[src/rtl/ring_div_pkg.sv]
// Shared types and constants for the ring-oscillator clock divider.
package ring_div_pkg;

   typedef enum logic [1:0] {
      IDLE   = 2'd0,
      SETTLE = 2'd1,
      RUN    = 2'd2,
      DRAIN  = 2'd3
   } ring_state_e;

   localparam int unsigned MIN_DIV = 2;

endpackage

[src/rtl/ring_div_phase.sv]
// Phase counter for the divided clock: active/pending divisor, wrap and tick
// detection, and the registered clk_div/tick outputs.
module ring_div_phase
   import ring_div_pkg::*;
#(
   parameter int DIV_W = 8
) (
   input  logic             clk,
   input  logic             rst_n,
   input  logic             active,
   input  logic             start,
   input  logic             stop,
   input  logic             div_load,
   input  logic [DIV_W-1:0] div_i,
   output logic             wrap,
   output logic             clk_div_o,
   output logic             tick_o
);

   localparam logic [DIV_W-1:0] DMIN = DIV_W'(MIN_DIV);
   localparam logic [DIV_W-1:0] ONE  = DIV_W'(1);

   logic [DIV_W-1:0] cnt;
   logic [DIV_W-1:0] div_act;
   logic [DIV_W-1:0] div_pend;
   logic             pend_valid;

   logic [DIV_W-1:0] div_in;
   logic [DIV_W-1:0] div_next;
   logic [DIV_W-1:0] div_eff;
   logic [DIV_W-1:0] h_eff;
   logic [DIV_W-1:0] cnt_next;

   // A load on the wrap edge itself must govern the period starting there.
   always_comb begin
      div_in   = (div_i < DMIN) ? DMIN : div_i;
      wrap     = (cnt == div_act - ONE);
      div_next = div_load ? div_in : (pend_valid ? div_pend : div_act);
      div_eff  = wrap ? div_next : div_act;
      h_eff    = (div_eff >> 1) + {{(DIV_W-1){1'b0}}, div_eff[0]};
      cnt_next = wrap ? '0 : cnt + ONE;
   end

   always_ff @(posedge clk or negedge rst_n) begin
      if (!rst_n) begin
         cnt        <= '0;
         div_act    <= DMIN;
         div_pend   <= DMIN;
         pend_valid <= 1'b0;
         clk_div_o  <= 1'b0;
         tick_o     <= 1'b0;
      end else if (active) begin
         cnt <= cnt_next;
         if (wrap) begin
            div_act    <= div_next;
            pend_valid <= 1'b0;
         end else if (div_load) begin
            div_pend   <= div_in;
            pend_valid <= 1'b1;
         end
         clk_div_o <= !stop && (cnt_next < h_eff);
         tick_o    <= !stop && (cnt_next == div_eff - ONE);
      end else begin
         cnt        <= '0;
         pend_valid <= 1'b0;
         if (div_load) begin
            div_act  <= div_in;
            div_pend <= div_in;
         end
         clk_div_o <= start;
         tick_o    <= 1'b0;
      end
   end

endmodule

[src/rtl/ring_clk_divider.sv]
// Programmable divider clocked by the ring oscillator: settle window, run,
// glitch-free drain, and a saturating completed-period count.
module ring_clk_divider
   import ring_div_pkg::*;
#(
   parameter int DIV_W         = 8,
   parameter int SETTLE_CYCLES = 4,
   parameter int CNT_W         = 16
) (
   input  logic             clk,
   input  logic             rst_n,
   input  logic             en,
   input  logic [DIV_W-1:0] div_i,
   input  logic             div_load,
   output logic             clk_div_o,
   output logic             tick_o,
   output logic             ready_o,
   output logic [CNT_W-1:0] periods_o,
   output ring_state_e      state_o
);

   localparam int SW = (SETTLE_CYCLES > 1) ? $clog2(SETTLE_CYCLES) : 1;
   localparam logic [SW-1:0]    SETTLE_LAST = SW'(SETTLE_CYCLES - 1);
   localparam logic [CNT_W-1:0] PER_MAX     = '1;

   ring_state_e   state_q, state_d;
   logic [SW-1:0] settle_q, settle_d;
   logic          active, start, stop, clr_periods, wrap;

   assign active  = (state_q == RUN) || (state_q == DRAIN);
   assign state_o = state_q;

   // Valid/ready: en is a level request; ready_o high means clk_div_o is live.
   always_comb begin
      state_d     = state_q;
      settle_d    = settle_q;
      start       = 1'b0;
      stop        = 1'b0;
      clr_periods = 1'b0;
      case (state_q)
         IDLE: if (en) begin
            state_d     = SETTLE;
            settle_d    = '0;
            clr_periods = 1'b1;
         end
         SETTLE: begin
            if (!en) state_d = IDLE;
            else if (settle_q == SETTLE_LAST) begin
               state_d = RUN;
               start   = 1'b1;
            end else settle_d = settle_q + SW'(1);
         end
         // Dropping en exactly at a wrap means the current period is already done.
         RUN: if (!en) begin
            if (wrap) begin
               state_d = IDLE;
               stop    = 1'b1;
            end else state_d = DRAIN;
         end
         DRAIN: begin
            if (en) state_d = RUN;
            else if (wrap) begin
               state_d = IDLE;
               stop    = 1'b1;
            end
         end
         default: state_d = IDLE;
      endcase
   end

   always_ff @(posedge clk or negedge rst_n) begin
      if (!rst_n) begin
         state_q   <= IDLE;
         settle_q  <= '0;
         ready_o   <= 1'b0;
         periods_o <= '0;
      end else begin
         state_q  <= state_d;
         settle_q <= settle_d;
         ready_o  <= (state_d == RUN) || (state_d == DRAIN);
         if (clr_periods) periods_o <= '0;
         else if (active && wrap && periods_o != PER_MAX) periods_o <= periods_o + CNT_W'(1);
      end
   end

   ring_div_phase #(.DIV_W(DIV_W)) u_phase (
      .clk       (clk),
      .rst_n     (rst_n),
      .active    (active),
      .start     (start),
      .stop      (stop),
      .div_load  (div_load),
      .div_i     (div_i),
      .wrap      (wrap),
      .clk_div_o (clk_div_o),
      .tick_o    (tick_o)
   );

endmodule
[config.mk]
export PLATFORM = ihp-sg13g2
export DESIGN_NAME = ring_clk_divider
export DESIGN_NICKNAME = d
export VERILOG_FILES = /design/src/rtl/ring_div_pkg.sv /design/src/rtl/ring_div_phase.sv /design/src/rtl/ring_clk_divider.sv
export SDC_FILE = /design/constraint.sdc
export NUM_CORES = 1
export LEC_CHECK = 0
export ABC_AREA = 1
export CAP_MARGIN = 40
export CORE_UTILIZATION = 57
export CTS_CLUSTER_SIZE = 8
export DETAILED_ROUTE_END_ITERATION = 12
export DONT_BUFFER_PORTS = 1
export PLACE_DENSITY = 0.83
export SLEW_MARGIN = 15
export SYNTH_ARGS = -nofsm -noshare
export SYNTH_HDL_FRONTEND = slang
export SYNTH_SLANG_ARGS = --single-unit
[constraint.sdc]
create_clock -name clk -period 1.9 [get_ports clk]
set_input_delay 0.095 -clock clk [delete_from_list [all_inputs] [get_ports clk]]
set_output_delay 0.095 -clock clk [all_outputs]
set_load 0.01 [all_outputs]
[ihp-sg13g2_excerpts/config.mk]
# Some lines of ihp-sg13g2/config.mk
# A value set with ?= is a default, which the design's own settings replace.
export DONT_USE_CELLS += \
sg13g2_lgcp_1 \
sg13g2_sighold \
sg13g2_slgcp_1 \
sg13g2_dfrbp_2
export CORE_MARGIN ?= 17.5
export PLACE_DENSITY ?= 0.65
export MIN_ROUTING_LAYER    ?= Metal2
export MAX_ROUTING_LAYER    ?= Metal5
[ihp-sg13g2_excerpts/tech.lef]
# Some lines of ihp-sg13g2/lef/sg13g2_tech.lef
LAYER Metal2
  TYPE ROUTING ;
  DIRECTION VERTICAL ;
  PITCH 0.48 ;
  WIDTH 0.20 ;
END Metal2
LAYER Metal3
  TYPE ROUTING ;
  DIRECTION HORIZONTAL ;
  PITCH 0.42 ;
  WIDTH 0.20 ;
END Metal3
LAYER Metal4
  TYPE ROUTING ;
  DIRECTION VERTICAL ;
  PITCH 0.48 ;
  WIDTH 0.20 ;
END Metal4
LAYER Metal5
  TYPE ROUTING ;
  DIRECTION HORIZONTAL ;
  PITCH 0.42 ;
  WIDTH 0.20 ;
END Metal5
# Some lines of ihp-sg13g2/lef/sg13g2_stdcell.lef
SITE CoreSite
  CLASS CORE ;
  SIZE 0.48 BY 3.78 ;
END CoreSite
[ihp-sg13g2_excerpts/setRC.tcl]
# Some lines of ihp-sg13g2/setRC.tcl
# kohm/um and pF/um, for estimates until the routed wires are extracted.
set_layer_rc -layer Metal2 -resistance 2.53519E-03 -capacitance 1.69121E-04
set_layer_rc -layer Metal3 -resistance 1.54329E-03 -capacitance 1.82832E-04
set_layer_rc -layer Metal4 -resistance 6.31424E-04 -capacitance 1.66454E-04
set_layer_rc -layer Metal5 -resistance 6.84051E-04 -capacitance 8.57431E-05
set_wire_rc -signal -resistance 2.07259E-03 -capacitance 1.73072E-04
set_wire_rc -clock -resistance 2.48603E-03 -capacitance 1.44812E-04
[ihp-sg13g2_excerpts/cells.lib]
/* Excerpt of the cell library that the flow read, with its values unchanged. It holds, for a
   selection of cell families, the type with the most total area after synthesis (run 1). It also
   covers part of the worst setup path after synthesis (run 1). Delay tables are given for some arcs
   of that path. The other tables are samples, cut to their first index points. Everything else is
   left out. */
/* ihp-sg13g2/lib/sg13g2_stdcell_typ_1p20V_25C.lib */
library (sg13g2_stdcell_typ_1p20V_25C) {
  delay_model : table_lookup;
  capacitive_load_unit (1,pf);
  leakage_power_unit : "1pW";
  time_unit : "1ns";
  voltage_unit : "1V";
  input_threshold_pct_fall : 50;
  input_threshold_pct_rise : 50;
  nom_temperature : 25;
  nom_voltage : 1.2;
  output_threshold_pct_fall : 50;
  output_threshold_pct_rise : 50;
  slew_lower_threshold_pct_fall : 20;
  slew_lower_threshold_pct_rise : 20;
  slew_upper_threshold_pct_fall : 80;
  slew_upper_threshold_pct_rise : 80;
  operating_conditions (sg13g2_stdcell_typ_1p20V_25C) {
    process : 1;
    temperature : 25;
    voltage : 1.2;
  }
  power_lut_template (POWER_7x7ds1) {
    variable_1 : input_transition_time;
    variable_2 : total_output_net_capacitance;
  }
  lu_table_template (TIMING_DELAY_7x7ds1) {
    variable_1 : input_net_transition;
    variable_2 : total_output_net_capacitance;
  }
  power_lut_template (passive_POWER_7x1ds1) {
    variable_1 : input_transition_time;
  }
  cell (sg13g2_dfrbpq_1) {
    area : 48.9888;
    cell_leakage_power : 510.516;
    pin (Q) {
      direction : "output";
      function : "IQ";
      max_capacitance : 0.3;
      timing () {
        related_pin : "CLK";
        timing_sense : non_unate;
        timing_type : rising_edge;
        cell_rise (TIMING_DELAY_7x7ds1) {
          index_1 ("0.0186, 0.0966, 0.174, 0.3294, 0.6408, 1.263, 2.5074");
          index_2 ("0.001, 0.0234, 0.039, 0.0648, 0.108, 0.18, 0.3");
          values ( \
            "0.156312, 0.221556, 0.264872, 0.336742, 0.456284, 0.655461, 0.98727", \
            "0.193883, 0.259702, 0.303134, 0.374646, 0.494267, 0.693571, 1.02603", \
            "0.219552, 0.28525, 0.328671, 0.400172, 0.519756, 0.718981, 1.05283", \
            "0.258003, 0.323679, 0.367198, 0.438686, 0.558207, 0.75734, 1.0894", \
            "0.313349, 0.378983, 0.422406, 0.494019, 0.613563, 0.812697, 1.14462", \
            "0.389671, 0.455303, 0.498808, 0.570266, 0.689911, 0.889149, 1.22102", \
            "0.492522, 0.55849, 0.601935, 0.673454, 0.793027, 0.992345, 1.32417" \
          );
        }
      }
    }
    pin (CLK) {
      direction : "input";
      capacitance : 0.00276968;
      internal_power () {
        rise_power (passive_POWER_7x1ds1) {
          index_1 ("0.0186, 0.0966, 0.174");
          values ( \
            "0.0110468, 0.0106605, 0.0106869" \
          );
        }
      }
    }
    pin (D) {
      direction : "input";
      capacitance : 0.00141962;
    }
    pin (RESET_B) {
      direction : "input";
      capacitance : 0.00508666;
    }
    ff (IQ,IQN) {
      clear : "RESET_B'";
      clocked_on : "CLK";
      next_state : "D";
    }
  }
  cell (sg13g2_nand2_1) {
    area : 7.2576;
    cell_leakage_power : 81.2456;
    pin (Y) {
      direction : "output";
      function : "!(A*B)";
      max_capacitance : 0.3;
      timing () {
        related_pin : "B";
        timing_sense : negative_unate;
        timing_type : combinational;
        cell_fall (TIMING_DELAY_7x7ds1) {
          index_1 ("0.0186, 0.0966, 0.174, 0.3294, 0.6408, 1.263, 2.5074");
          index_2 ("0.001, 0.0234, 0.039, 0.0648, 0.108, 0.18, 0.3");
          values ( \
            "0.0350609, 0.128175, 0.191859, 0.297118, 0.473446, 0.766725, 1.25585", \
            "0.0596944, 0.16506, 0.229528, 0.335047, 0.5114, 0.805367, 1.2942", \
            "0.0739712, 0.196359, 0.264002, 0.370969, 0.547623, 0.84148, 1.33094", \
            "0.0923331, 0.247586, 0.323694, 0.43819, 0.618674, 0.913244, 1.40263", \
            "0.116725, 0.327295, 0.421046, 0.55329, 0.750662, 1.05624, 1.54838", \
            "0.151386, 0.445147, 0.56843, 0.735453, 0.970356, 1.31214, 1.83084", \
            "0.202186, 0.606791, 0.781096, 1.00635, 1.30755, 1.72415, 2.31785" \
          );
        }
      }
      internal_power () {
        related_pin : "B";
        rise_power (POWER_7x7ds1) {
          index_1 ("0.0186, 0.0966, 0.174");
          index_2 ("0.001, 0.0234");
          values ( \
            "0.00191815, 0.00206323", \
            "0.00176814, 0.00192937", \
            "0.00188254, 0.00186873" \
          );
        }
      }
    }
    pin (A) {
      direction : "input";
      capacitance : 0.00288593;
    }
    pin (B) {
      direction : "input";
      capacitance : 0.00297812;
    }
  }
  cell (sg13g2_nor2_1) {
    area : 7.2576;
    cell_leakage_power : 82.9235;
    pin (Y) {
      direction : "output";
      function : "!(A+B)";
      max_capacitance : 0.3;
    }
    pin (A) {
      direction : "input";
      capacitance : 0.00304068;
    }
    pin (B) {
      direction : "input";
      capacitance : 0.00291906;
    }
  }
  cell (sg13g2_nor3_2) {
    area : 16.3296;
    pin (Y) {
      direction : "output";
      function : "!(A+B+C)";
      max_capacitance : 0.6;
      timing () {
        related_pin : "C";
        timing_sense : negative_unate;
        timing_type : combinational;
        cell_rise (TIMING_DELAY_7x7ds1) {
          index_1 ("0.0186, 0.0966, 0.174, 0.3294, 0.6408, 1.263, 2.5074");
          index_2 ("0.001, 0.0468, 0.078, 0.1296, 0.216, 0.36, 0.6");
          values ( \
            "0.0462979, 0.253526, 0.390759, 0.617562, 0.997037, 1.62928, 2.68308", \
            "0.0695274, 0.282839, 0.420789, 0.648393, 1.02916, 1.66096, 2.71514", \
            "0.0837911, 0.313448, 0.451341, 0.678827, 1.05892, 1.69223, 2.74592", \
            "0.103388, 0.372808, 0.514885, 0.74282, 1.1224, 1.75539, 2.80949", \
            "0.131708, 0.469908, 0.631673, 0.872589, 1.25616, 1.88833, 2.94145", \
            "0.171893, 0.606864, 0.806901, 1.08925, 1.50625, 2.1514, 3.20189", \
            "0.229713, 0.794729, 1.05377, 1.40776, 1.91268, 2.63493, 3.73142" \
          );
        }
      }
    }
    pin (A) {
      direction : "input";
      capacitance : 0.00575969;
    }
    pin (B) {
      direction : "input";
      capacitance : 0.0057518;
    }
    pin (C) {
      direction : "input";
      capacitance : 0.00557185;
    }
  }
}
# --- Word level (Yosys, flattened, before mapping) ---
# Cells that the tools add are included.
word_totals:
  register_bits: 48
  input_bits: 12
  output_inout_bits: 21
  word_cells: 83
classes:
  add_sub_neg: 6
  order_cmp: 2
  n_eq_ne: 14
  mux: 38
  reduce_logical: 13
op_table:
  columns: ["op", "count"]
  rows:
  - ["8-bit 2-to-1 mux", 11]
  - ["16-bit 2-to-1 mux", 2]
  - ["2-bit 2-to-1 mux", 10]
  - ["16-bit by 1-bit adder with 16-bit output (second input constant)", 1]
  - ["8-bit equality test", 2]
  - ["16-bit != test (second input constant)", 1]
  - ["8-bit by 1-bit subtractor with 8-bit output (second input constant)", 2]
  - ["1-bit 2-to-1 mux", 13]
  - ["2-bit equality test (second input constant)", 5]
  - ["7-bit by 1-bit adder with 8-bit output", 1]
  - ["8-bit by 1-bit adder with 8-bit output (second input constant)", 1]
  - ["8-bit by 2-bit less-than comparator with 1-bit output (second input constant)", 1]
  - ["8-bit less-than comparator", 1]
  - ["2-bit != test (second input constant)", 4]
  - ["2-bit case mux with 4 select lines", 1]
  - ["2-bit nonzero test", 3]
  - ["1-bit logical AND", 4]
  - ["2-bit case mux with 2 select lines", 1]
  - ["4-bit AND reduction", 1]
  - ["3-bit by 2-bit != test with 1-bit output (second input constant)", 1]
  - ["2-bit by 1-bit adder with 2-bit output (second input constant)", 1]
  - ["2-bit by 1-bit equality test with 1-bit output (second input constant)", 1]
  - ["2-bit logical NOT", 1]
  - ["1-bit logical OR", 2]
  - ["2 further kinds", 2]

# --- Longest topological paths before layout ---
# Gate-level depths: netlist (run 1).
depth:
  word_depth: 8
  mapped_depth: 25

# --- By module ---
# A second synthesis (run 1) with hierarchy kept.
hier_totals:
  cells_unflattened: 461
  area_unflattened_um2: 5865.7
modules_own_cells:
  columns: ["module", "instances", "cells_each", "area_per_inst_um2", "seq_area_each_um2"]
  rows:
  - ["ring_div_phase", 1, 322, 3858.9, 1322.7]
  - ["ring_clk_divider", 1, 139, 2006.7, 979.8]

# --- Worst setup path before layout (run 1) ---
# No wires, ideal clock.
synth_path:
  path_type: "register to register"
  startpoint: "register u_phase.div_act[1]"
  endpoint: "register u_phase.clk_div_o"
  setup_time_ps: 118
  arrival_time_ps: 1896
  required_ps: 1782
  path_slack_ps: -114
  stages_incl_launch_ff: 21
  synth_period_minus_slack_ps: 2014
  cell_sequence: "dfrbpq_1 > inv_4 > nor3_2 > nand3_1 > nand2_1 > nand2_1 > xnor2_1 > nor2_2 > nand2_2 > buf_4 > o21ai_1 > nand3_1 > nor2_2 > nand3_1 > xnor2_1 > nor2_2 > nor2b_1 > nand2_1 > nand2_1 > nand2_1 > nand2_1"
synth_via:
  elab_chain_cells: 8
synth_rtl:
  columns: ["item", "line", "text"]
  rows:
  - ["from (decl)", "ring_div_phase.sv:24", "logic [DIV_W-1:0] div_act;"]
  - ["from (signal assigned)", "ring_div_phase.sv:55", "div_act <= div_next;"]
  - ["from (signal assigned)", "ring_div_phase.sv:67", "div_act <= div_in;"]
  - ["branches (longest 6 deep; another with 8-bit by 1-bit subtractor with 8-bit output)", null, null]
  - ["1-bit logical AND *", "ring_div_phase.sv:61", "clk_div_o <= !stop && (cnt_next < h_eff);"]
  - ["1-bit 2-to-1 mux *", "ring_div_phase.sv:52", "end else if (active) begin"]
  - ["to (signal assigned)", "ring_div_phase.sv:61", null]
  - ["to (signal assigned)", "ring_div_phase.sv:70", "clk_div_o <= start;"]
  - ["to (decl)", "ring_div_phase.sv:16", "output logic clk_div_o,"]
# Mark *: on every way between the ends.
# A chain may end at the register's enable or synchronous reset.

# --- Worst setup path in the final report (run 1) ---
# Same ends and word-level chain as after synthesis.

# --- Use of the excerpt's cells after synthesis (run 1) ---
synth_cells_by_type:
  columns: ["lib_cell", "count", "area_um2"]
  rows:
  - ["dfrbpq_1", 47, 2302.5]
  - ["nand2_1", 92, 667.7]
  - ["nor2_1", 56, 406.4]
  - ["nor3_2", 1, 16.3]
  - ["types not in the excerpt (24)", 229, 2080.7]
  - ["all cells", 425, 5473.7]

# --- Cell delays on the worst setup path before layout (run 1) ---
# No wires, ideal clock.
synth_path_start:
  path_type: "register to register"
  launch_clk_at_ns: 0.0000
synth_arcs:
  columns: ["lib_cell", "arc", "edge_in_out", "in_slew_ns", "load_cap_pF", "arc_delay_ns"]
  rows:
  - ["dfrbpq_1", "CLK to Q", "rise to rise", 0.0000, 0.0295, 0.2293]
  - ["inv_4", "A to Y", "rise to fall", 0.1274, 0.0113, 0.0458]
  - ["nor3_2", "C to Y", "fall to rise", 0.0320, 0.0058, 0.0722]
  - ["nand3_1", "A to Y", "rise to fall", 0.0789, 0.0086, 0.1129]
  - ["nand2_1", "A to Y", "fall to rise", 0.1021, 0.0029, 0.0520]
  - ["nand2_1", "A to Y", "rise to fall", 0.0395, 0.0051, 0.0542]
  - ["xnor2_1", "B to Y", "fall to fall", 0.0454, 0.0058, 0.1029]
  - ["nor2_2", "A to Y", "fall to rise", 0.0566, 0.0115, 0.0838]
  - ["nand2_2", "A to Y", "rise to fall", 0.0694, 0.0182, 0.0842]
  - ["buf_4", "A to X", "fall to fall", 0.0725, 0.0311, 0.1094]
  - ["o21ai_1", "A1 to Y", "fall to rise", 0.0398, 0.0151, 0.1739]
  - ["nand3_1", "B to Y", "rise to fall", 0.1842, 0.0142, 0.1921]
  - ["nor2_2", "B to Y", "fall to rise", 0.1534, 0.0058, 0.0798]
  - ["nand3_1", "A to Y", "rise to fall", 0.0652, 0.0108, 0.1216]
  - ["xnor2_1", "B to Y", "fall to rise", 0.1167, 0.0088, 0.1308]
  - ["nor2_2", "B to Y", "rise to fall", 0.1149, 0.0028, 0.0453]
  - ["nor2b_1", "A to Y", "fall to rise", 0.0296, 0.0031, 0.0512]
  - ["nand2_1", "B to Y", "rise to fall", 0.0467, 0.0028, 0.0520]
  - ["nand2_1", "A to Y", "fall to rise", 0.0317, 0.0029, 0.0321]
  - ["nand2_1", "A to Y", "rise to fall", 0.0342, 0.0028, 0.0428]
  - ["nand2_1", "A to Y", "fall to rise", 0.0332, 0.0014, 0.0279]
synth_path_end:
  arrival_time_ns: 1.8961
  required_ns: 1.7817
  path_slack_ns: -0.1144

==> run metrics, run 1 <==
status=finished with violations; failing checks=setup timing; antenna violations before repair=0; # H-tree levels=3; vias=3173; Clock Skews=0.00722 ns; DRT iter0 DRCs=242; post-synthesis mux area share=0.0133; commonest non-fill, non-tap cells in the layout=buf_1 (95), nand2_1 (82), inv_1 (64); num ports=33; Max Freq=471 MHz; min-delay src=en; initial core utilization=0.594; Worst Hold Path EP=ready_o; FF+latch count, synth=47; slew at the pin with the worst max-slew slack=0.248 ns; routability cong.=0.467; DRC=0; XOR/XNOR Fraction of Synth Area=0.0610; Setup Crit Path Kind=reg2reg; well tap count=0; GRT Resource Usage Total=0.0914; largest family of logic cells by synthesized area=simple AND/OR/NAND/NOR gates; max-fanout violation count=0; global-route wire length before repair=18500 um; nets@finish=551; final setup TNS=-1.14 ns; Hold Path Class=in2reg; WP data required=2.02 ns; relative slew slack=0.901; Worst VDD drop=7.48 mV; FF-to-FF path depth=24; unrepaired setup endpoints after global routing=yes; Horiz. Die Dim=133 um; Post-Synthesis Cells=425; RR Endpoint=u_phase.clk_div_o; Max Cap Violations=0; critical path fanouts, max=8; commonest non-fill, non-tap cell in the layout=buf_1; Metal4 Wirelength=715 um; CTS root buffer=buf_4; Routed Wire Length=11500 um; fill count=424; Clock Pin Slew Worst Setup and Hold Paths=0.05 ns; DR WL/cell=21.2 um; area grow syn2layout=20.6%; WL Metal3=4860 um; top layer in use=Metal4; Seq/Total Area, Yosys=0.421; num rows=25; Overflow after GRT=0; CTS Buf Count=9; drt first pass iters=4; critical path launch point type=flop; Pwr Density=575 nW/um^2; vias in the first global route=3107; final hold vios=0; final non-filler cell total=544; Worst setup EP type=flop; Vias/cell=5.83; Final Worst Setup Slack=-0.223 ns; clk buf depth=2; CP Data Arrival Time=2.24 ns; Clk Latency, worst-skew pair=0.23 ns; crit path time final=2.12 ns; Post-Syn Area per Cell=12.9 um^2; distinct cell type count after synthesis=28; Ant. Diodes=0; clock sink count=47; reg2reg start=u_phase.div_act[1]; Die ar.=17700 um^2; DP Wirelength=8290 um; yosys warns=1; Pins Over Slew Limit=0; Final setup viols=10; placed cell count=493; Routed Antenna Nets=0; Cell Area, Synth=5470 um^2; Die Height=133 um; post-synthesis simple-gate area fraction=0.313; Pleak=201 nW; reg-to-reg slack, setup=-0.22 ns; syn nets=437; post-route Metal2 wirelength=5960 um; largest net degree at the start of global routing=29; core area=9210 um^2; CTS tree=done; Port Buffers=0; Compound-Gate Fraction of Synth Area=0.108; share of layout cells above drive strength 1=0.101; period utilisation layout=1.12; Worst Hold Depth=2
timing repair:
item                                    in CTS  in global routing
pin swaps                                    9                  8
resized for setup                           18                  8
gates cloned                                 0                  0
hold endpoints to repair                    34                  2
endpoints found under the setup margin       8                 26
hold buffers                                 8                  2
setup buffers                               15                  3
critical path, stage by stage (launching register included):
cell	delay (ns)
dfrbpq_2	0.23
inv_4	0.04
nor3_2	0.08
nand3_1	0.16
nand2_1	0.08
nand2_2	0.06
xnor2_1	0.11
nor2_2	0.09
nand2_2	0.12
nand2_1	0.07
nand2_2	0.07
nor2_2	0.08
nand3_1	0.13
buf_1	0.11
nand2_1	0.05
nand3_1	0.09
nand2_1	0.05
nand2_1	0.06
nor2b_1	0.06
nand2_1	0.07
nand2_1	0.04
nand2_1	0.05
nand2_1	0.04
nand2_1	0.05
nand2_1	0.03
cell usage after synthesis:
cell | instances | area (um^2)
o21ai_1 | 27 | 245
nand2b_1 | 1 | 9.07
and4_1 | 1 | 14.5
nor3_2 | 1 | 16.3
nor4_1 | 4 | 43.5
nand2_1 | 92 | 668
buf_1 | 7 | 50.8
and3_1 | 2 | 25.4
nor2b_1 | 11 | 99.8
inv_2 | 1 | 7.26
xor2_1 | 2 | 29.0
a21oi_1 | 19 | 172
nor3_1 | 16 | 145
a22oi_1 | 10 | 108
nand3b_1 | 1 | 12.7
a21o_1 | 4 | 50.8
nor2_1 | 56 | 406
mux2_1 | 4 | 72.6
a221oi_1 | 1 | 14.5
nand4_1 | 5 | 54.4
xnor2_1 | 21 | 305
dfrbpq_1 | 47 | 2300
nor2_2 | 5 | 54.4
nand3_1 | 17 | 154
inv_4 | 3 | 32.7
nand2_2 | 1 | 10.9
inv_1 | 65 | 354
buf_4 | 1 | 14.5
layout make-up:
cell class                      count  area (um^2)  area share
Multi-Input combinational cell    301         2780       0.421
Clock buffer                       15          174      0.0264
Timing Repair Buffer              111          938       0.142
Clock inverter                      1         5.44    0.000824
Inverter                           69          397      0.0602
Sequential cell                    47         2310       0.349
worst max-delay path by stage:
stage	from	to	slack (ns)	depth (start not counted)
6_report	u_phase.div_act[1]	u_phase.clk_div_o	-0.22	24
4_1_cts	u_phase.div_act[1]	u_phase.clk_div_o	-0.16	22
3_3_place_gp	u_phase.div_act[1]	u_phase.clk_div_o	-0.12	21
2_1_floorplan	u_phase.div_act[1]	u_phase.clk_div_o	-0.07	20
5_1_grt	u_phase.div_act[1]	u_phase.clk_div_o	-0.43	23
3_5_place_dp	u_phase.div_act[1]	u_phase.clk_div_o	-0.19	21
metrics by stage:
stage	area, um^2	setup slack (ns)	power, mW	hold WS, ns	utilization
after floorplan	5480	-0.0687	2.69	0.177	-
after global routing	6600	-0.429	4.03	0.0186	0.717
after global placement	5980	-0.122	3.15	0.184	0.650
final	6600	-0.223	3.80	0.0354	0.717
after detailed placement	5980	-0.194	3.19	0.191	0.650
after CTS	6480	-0.158	3.74	0.00173	0.703
per-layer routing:
metal   vias to the layer above  GRT usage
Metal4                        0    0.00240
Metal2                     1427      0.240
Metal5                        -          0
Metal3                      113      0.136
Metal1                     1633          -
cells by family after synthesis:
logic type,after synthesis
buffers and inverters,77
DFF,47
AOI/OAI and AO/OA,61
and+or+nand+nor,213
muxes,4
xor gates and xnor gates,23
power by group:
part           switching (mW)  internal (mW)  total, mW
clock network           0.227          0.211      0.439
logic                   0.932          0.705       1.64
registers               0.110           1.61       1.72
flip-flops by register name, indices dropped and copies added, names as in the netlist:
register and flops:
u_phase.div_act 8, periods_o 16, u_phase.pend_valid 1, state_o 1
settle_q 2, u_phase.clk_div_o 1, ready_o 1, u_phase.tick_o 1
u_phase.div_pend 8, u_phase.cnt 8
No activity file was read; power rests on OpenSTA's default activity.
==> run 2: changes to the inputs <==
--- a/config.mk
+++ b/config.mk
@@ -11,7 +11,7 @@
 export CTS_CLUSTER_SIZE = 8
 export DETAILED_ROUTE_END_ITERATION = 12
 export DONT_BUFFER_PORTS = 1
-export PLACE_DENSITY = 0.83
+export PLACE_DENSITY = 0.8
 export SLEW_MARGIN = 15
 export SYNTH_ARGS = -nofsm -noshare
 export SYNTH_HDL_FRONTEND = slang
==> run 2 against run 1 <==
- the flow still finishes with violations (setup timing)
- clock-buffer cell count is the same
- critical path depth shrank 4
- cell count grew 0.37%
- critical path type unchanged
- clock skew shrank 0.00099 ns
- combinational power grew 4%
- hold slack gained 0.0017 ns
- critical endpoint unchanged
- highest routed layer is now Metal5
- total power grew 1.9%
==> run metrics, run 2 (same netlist as run 1, synthesis figures left out) <==
core area=9210 um^2; share of layout cells above drive strength 1=0.115; initial core utilization=0.594; crit-path cells=inv_4 -> nor3_2 -> nand3_1 -> buf_1 -> nand2_2 -> nand2_2 -> xnor2_1 -> nor2_2 -> nand2_2 -> buf_1 -> o21ai_1 -> nand3_1 -> nor2_2 -> nand3_1 -> xnor2_1 -> buf_1 -> a22oi_1 -> nand2_1 -> nand2_1 -> nand2_1; Max Cap Violations=0; drt first pass iters=4; critical path launch point type=flop; Overflow after GRT=0; Worst setup EP type=flop; status=finished with violations; DRC=0; Metal4 Wirelength=828 um; slew at the pin with the worst max-slew slack=0.302 ns; vias=3227; relative slew slack=0.880; final hold vios=0; WP data required=2.02 ns; CTS root buffer=buf_4; routability cong.=0.480; CTS Buf Count=9; Port Buffers=0; DP Wirelength=8700 um; area grow syn2layout=21.6%; Horiz. Die Dim=133 um; period utilisation layout=1.20; CP Data Arrival Time=2.40 ns; Routed Wire Length=12100 um; final core utilization=0.723; WL Metal3=4920 um; nets@finish=553; critical path fanouts, max=8; Hold Path Class=in2reg; slowest cell on the critical path=dfrbpq_2; DP Worst Slack=-0.312 ns; Final setup viols=8; slowest stage delay, CP=0.22 ns; Clock Pin Slew Worst Setup and Hold Paths=0.05 ns; crit path time final=2.28 ns; reg2reg start=u_phase.div_act[1]; GRT Resource Usage Total=0.0908; max-fanout violation count=0; min-delay src=div_i[1]; CTS tree=done; Pins Over Slew Limit=0; max FFs per register=16; Routed Antenna Nets=0; post-route Metal2 wirelength=6280 um; clk buf depth=2; Worst VDD drop=7.54 mV; Pleak=193 nW; failing checks=setup timing; commonest non-fill, non-tap cells in the layout=buf_1 (97), nand2_1 (78), inv_1 (64); Clock Skews=0.00623 ns; Critical Path Source=u_phase.div_act[1]; largest net degree at the start of global routing=38; vias in the first global route=3019; Die ar.=17700 um^2; Die Height=133 um; Biggest register=periods_o; commonest non-fill, non-tap cell in the layout=buf_1; DRT iter0 DRCs=245; Ant. Diodes=0; Final Worst Setup Slack=-0.376 ns; Vias/cell=5.91; # H-tree levels=3; Clk Latency, worst-skew pair=0.23 ns; unrepaired setup endpoints after global routing=yes; num rows=25; DR WL/cell=22.1 um; antenna violations before repair=0; Setup Crit Path Kind=reg2reg; global-route wire length before repair=18000 um; well tap count=0; Max Freq=439 MHz; num ports=33; Pwr Density=581 nW/um^2; clock sink count=47
## run 2: metal layers
layer,track usage,up-vias,share of wire
Metal5,0,-,0.0027
Metal4,0.00347,6,0.069
Metal3,0.134,149,0.41
Metal2,0.240,1437,0.52
Metal1,-,1635,-
## run 2: final timing paths
path                                  endpoint  slack [ns]  depth (start not counted)
max                          u_phase.clk_div_o       -0.38                         20
min                        u_phase.div_pend[1]        0.04                          2
max reg2reg                  u_phase.clk_div_o       -0.38                         20
min reg2reg                u_phase.div_pend[5]        0.30                          2
max in group asynchronous         periods_o[8]        0.63                          4
min in group asynchronous   u_phase.div_act[2]        0.40                          1
## run 2: stage by stage
stage	hold slack (ns)	power, mW	area, um^2	setup TNS, ns	instances
after global routing	0.0124	4.10	6660	-3.31	546
after global placement	0.184	3.18	6050	-0.636	502
after floorplan	0.177	2.69	5480	-0.0930	425
final	0.0370	3.87	6660	-1.57	546
after CTS	0.00488	3.74	6450	-0.815	532
after detailed placement	0.185	3.24	6050	-1.22	502
## run 2: critical path: cells and delay by family, from the launching register on
kind	cells	cell delay [ns]
XOR/XNOR	2	0.29
flip-flops	1	0.22
AO/OA/AOI/OAI	2	0.19
AND/OR/NAND/NOR	12	1.11
buffers and inverters	4	0.35
## run 2: final cells by class
class                           instances  area [um^2]
Sequential cell                        47         2310
Multi-Input combinational cell        301         2820
Clock inverter                          1         5.44
Timing Repair Buffer                  113          953
Clock buffer                           15          174
Inverter                               69          397
Fill cell                             449         2550
## run 2: timing repair
item,in CTS,in global routing
endpoints found under the hold margin,44,1
hold buffers,9,1
pin swaps,6,26
gates resized for setup,9,25
setup buffers,5,9
setup endpoints to repair,8,31
## run 2: report_power, final
part,internal [mW],switching (mW)
sequential,1.61,0.107
combinational,0.733,0.978
clock,0.211,0.229
==> run 3: changes to the inputs <==
--- a/config.mk
+++ b/config.mk
@@ -16,3 +16,4 @@
 export SYNTH_ARGS = -nofsm -noshare
 export SYNTH_HDL_FRONTEND = slang
 export SYNTH_SLANG_ARGS = --single-unit
+export TNS_END_PERCENT = 30
==> run 3 against run 2 <==
- the run still ends with setup timing unresolved
- setup slack lost 0.024 ns
- critical path depth grew 1
- combinational power is essentially flat
- die area is the same
- total power grew 0.84%
- utilization grew 1.9 points
- hold slack lost 0.0071 ns
- register-to-register slack lost 0.02 ns
- first-iteration DRC count shrank 20%
- largest power group is now combinational logic
- global-route usage grew 0.16 points
==> run metrics, run 3 (same netlist as run 1, synthesis figures left out) <==
status=finished with violations; failing checks=setup timing; max FFs per register=16; critical path fanouts, max=8; Final Worst Setup Slack=-0.400 ns; Die Height=133 um; Flop pwr share=0.440; vias=3346; Pins Over Slew Limit=0; Metal4 usage=0.00534; Pleak=189 nW; well tap count=0; Vias/cell=6.06; Clk Latency, worst-skew pair=0.24 ns; critical path launch point type=flop; share of layout cells above drive strength 1=0.150; crit-path most repeated cell=nand2_1; Final setup viols=15; nets@finish=559; final setup TNS=-2.13 ns; DR WL/cell=23.0 um; Worst VDD drop=15.2 mV; clock sink count=47; initial core utilization=0.594; Min Hold Slack=0.0300 ns; Overflow after GRT=0; CP Data Arrival Time=2.41 ns; max-fanout violation count=0; relative slew slack=0.892; CTS tree=done; slowest cell on the critical path=o21ai_1; final core utilization=0.742; post-placement cell area=6050 um^2; num ports=33; Pwr Density=571 nW/um^2; Max Freq=435 MHz; global-route wire length before repair=18500 um; crit path time final=2.30 ns; core area=9210 um^2; Metal2 Track Usage GR=0.239; final hold vios=0; clk buf depth=2; Biggest register=periods_o; Max Cap Violations=0; Clock Pin Slew Worst Setup and Hold Paths=0.05 ns; switching power share of the total=0.346; WP data required=2.01 ns; slowest stage delay, CP=0.24 ns; DRC=0; period utilisation layout=1.21; Metal3 GRT Util=0.138; gr busiest metal=Metal2; antenna violations before repair=0; critical path's top delay family=simple AND/OR/NAND/NOR gates; DP Wirelength=8660 um; crit-path cells=inv_4 -> nor3_2 -> nand3_1 -> buf_1 -> nand2_2 -> nand2_2 -> xnor2_1 -> nor2_2 -> nand2_2 -> o21ai_1 -> nand3_1 -> buf_2 -> nor2_2 -> nand3_1 -> xnor2_1 -> nor2_2 -> nor2b_1 -> nand2_1 -> nand2_1 -> nand2_1 -> nand2_1; commonest non-fill, non-tap cells in the layout=buf_1 (101), nand2_1 (72), inv_1 (60); Logic pwr share=0.447; commonest non-fill, non-tap cell in the layout=buf_1; cell-internal power=2.55 mW; unrepaired setup endpoints after global routing=yes; area grow syn2layout=24.8%; largest net degree at the start of global routing=26; Setup Crit Path Kind=reg2reg; drt first pass iters=4; Worst setup EP type=flop; slew at the pin with the worst max-slew slack=0.271 ns; Horiz. Die Dim=133 um; # H-tree levels=3; total power=3.90 mW; Design Area, Final=6830 um^2; CTS root buffer=buf_4; routability cong.=0.480; num rows=25; Ant. Diodes=0; vias in the first global route=3022; CTS Buf Count=9; Routed Antenna Nets=0; GRT Resource Usage Total=0.0924; Clock Skews=0.0100 ns; Port Buffers=0; CP bufs+invs=3; Routed Wire Length=12700 um; Hold Path Class=in2reg; DRT iter0 DRCs=197; Switch Pwr=1.35 mW; Clock power frac=0.113; Die ar.=17700 um^2
## run 3: cell types whose count changed in the layout (fill, tap and decap cells not counted), sizes merged
cell / before / now
buf: 118 / 124
## run 3: timing repair
action,in CTS,in global routing
resized for setup,20,38
pin swaps,13,23
hold endpoints to repair,25,0
setup endpoints to repair,18,30
setup buffers,8,9
hold buffers,10,0
## run 3: worst paths after layout
kind                                           from                   to  slack (ns)  cells after the start
worst max-delay path             u_phase.div_act[1]    u_phase.clk_div_o       -0.40                     21
worst min-delay path                       div_i[1]  u_phase.div_pend[1]        0.03                      2
min in group asynchronous                     rst_n         periods_o[4]        0.49                      1
worst min register to register  u_phase.div_pend[6]  u_phase.div_pend[6]        0.31                      2
max in group asynchronous                     rst_n       u_phase.cnt[5]        0.82                      4
worst max register to register   u_phase.div_act[1]    u_phase.clk_div_o       -0.40                     21
## run 3: area by class of cell
cell class / count / area, um^2
fill: 427 / 2380
multi-input combinational: 301 / 2880
clock buffer: 15 / 174
clock inverter: 1 / 5.44
timing repair buffer: 119 / 1050
sequential: 47 / 2310
inverter: 69 / 408
## run 3: power groups by stage
stage / combinational [mW] / clock [mW] / sequential [mW]
final: 1.74 / 0.439 / 1.72
after global routing: 1.90 / 0.486 / 1.73
after CTS: 1.62 / 0.447 / 1.72
after detailed placement: 1.51 / 0 / 1.74
after global placement: 1.45 / 0 / 1.74
after floorplan: 0.955 / 0 / 1.73
## run 3: per-stage QoR
step | setup slack [ns] | instances
2_1_floorplan | -0.0687 | 425
3_3_place_gp | -0.222 | 503
3_5_place_dp | -0.340 | 503
4_1_cts | -0.287 | 537
5_1_grt | -0.555 | 552
6_report | -0.400 | 552
## run 3: routing by layer
layer   share of wire  wire (um)
Metal2           0.51       6490
Metal3           0.40       5060
Metal4          0.089       1140
Metal5        0.00095         12
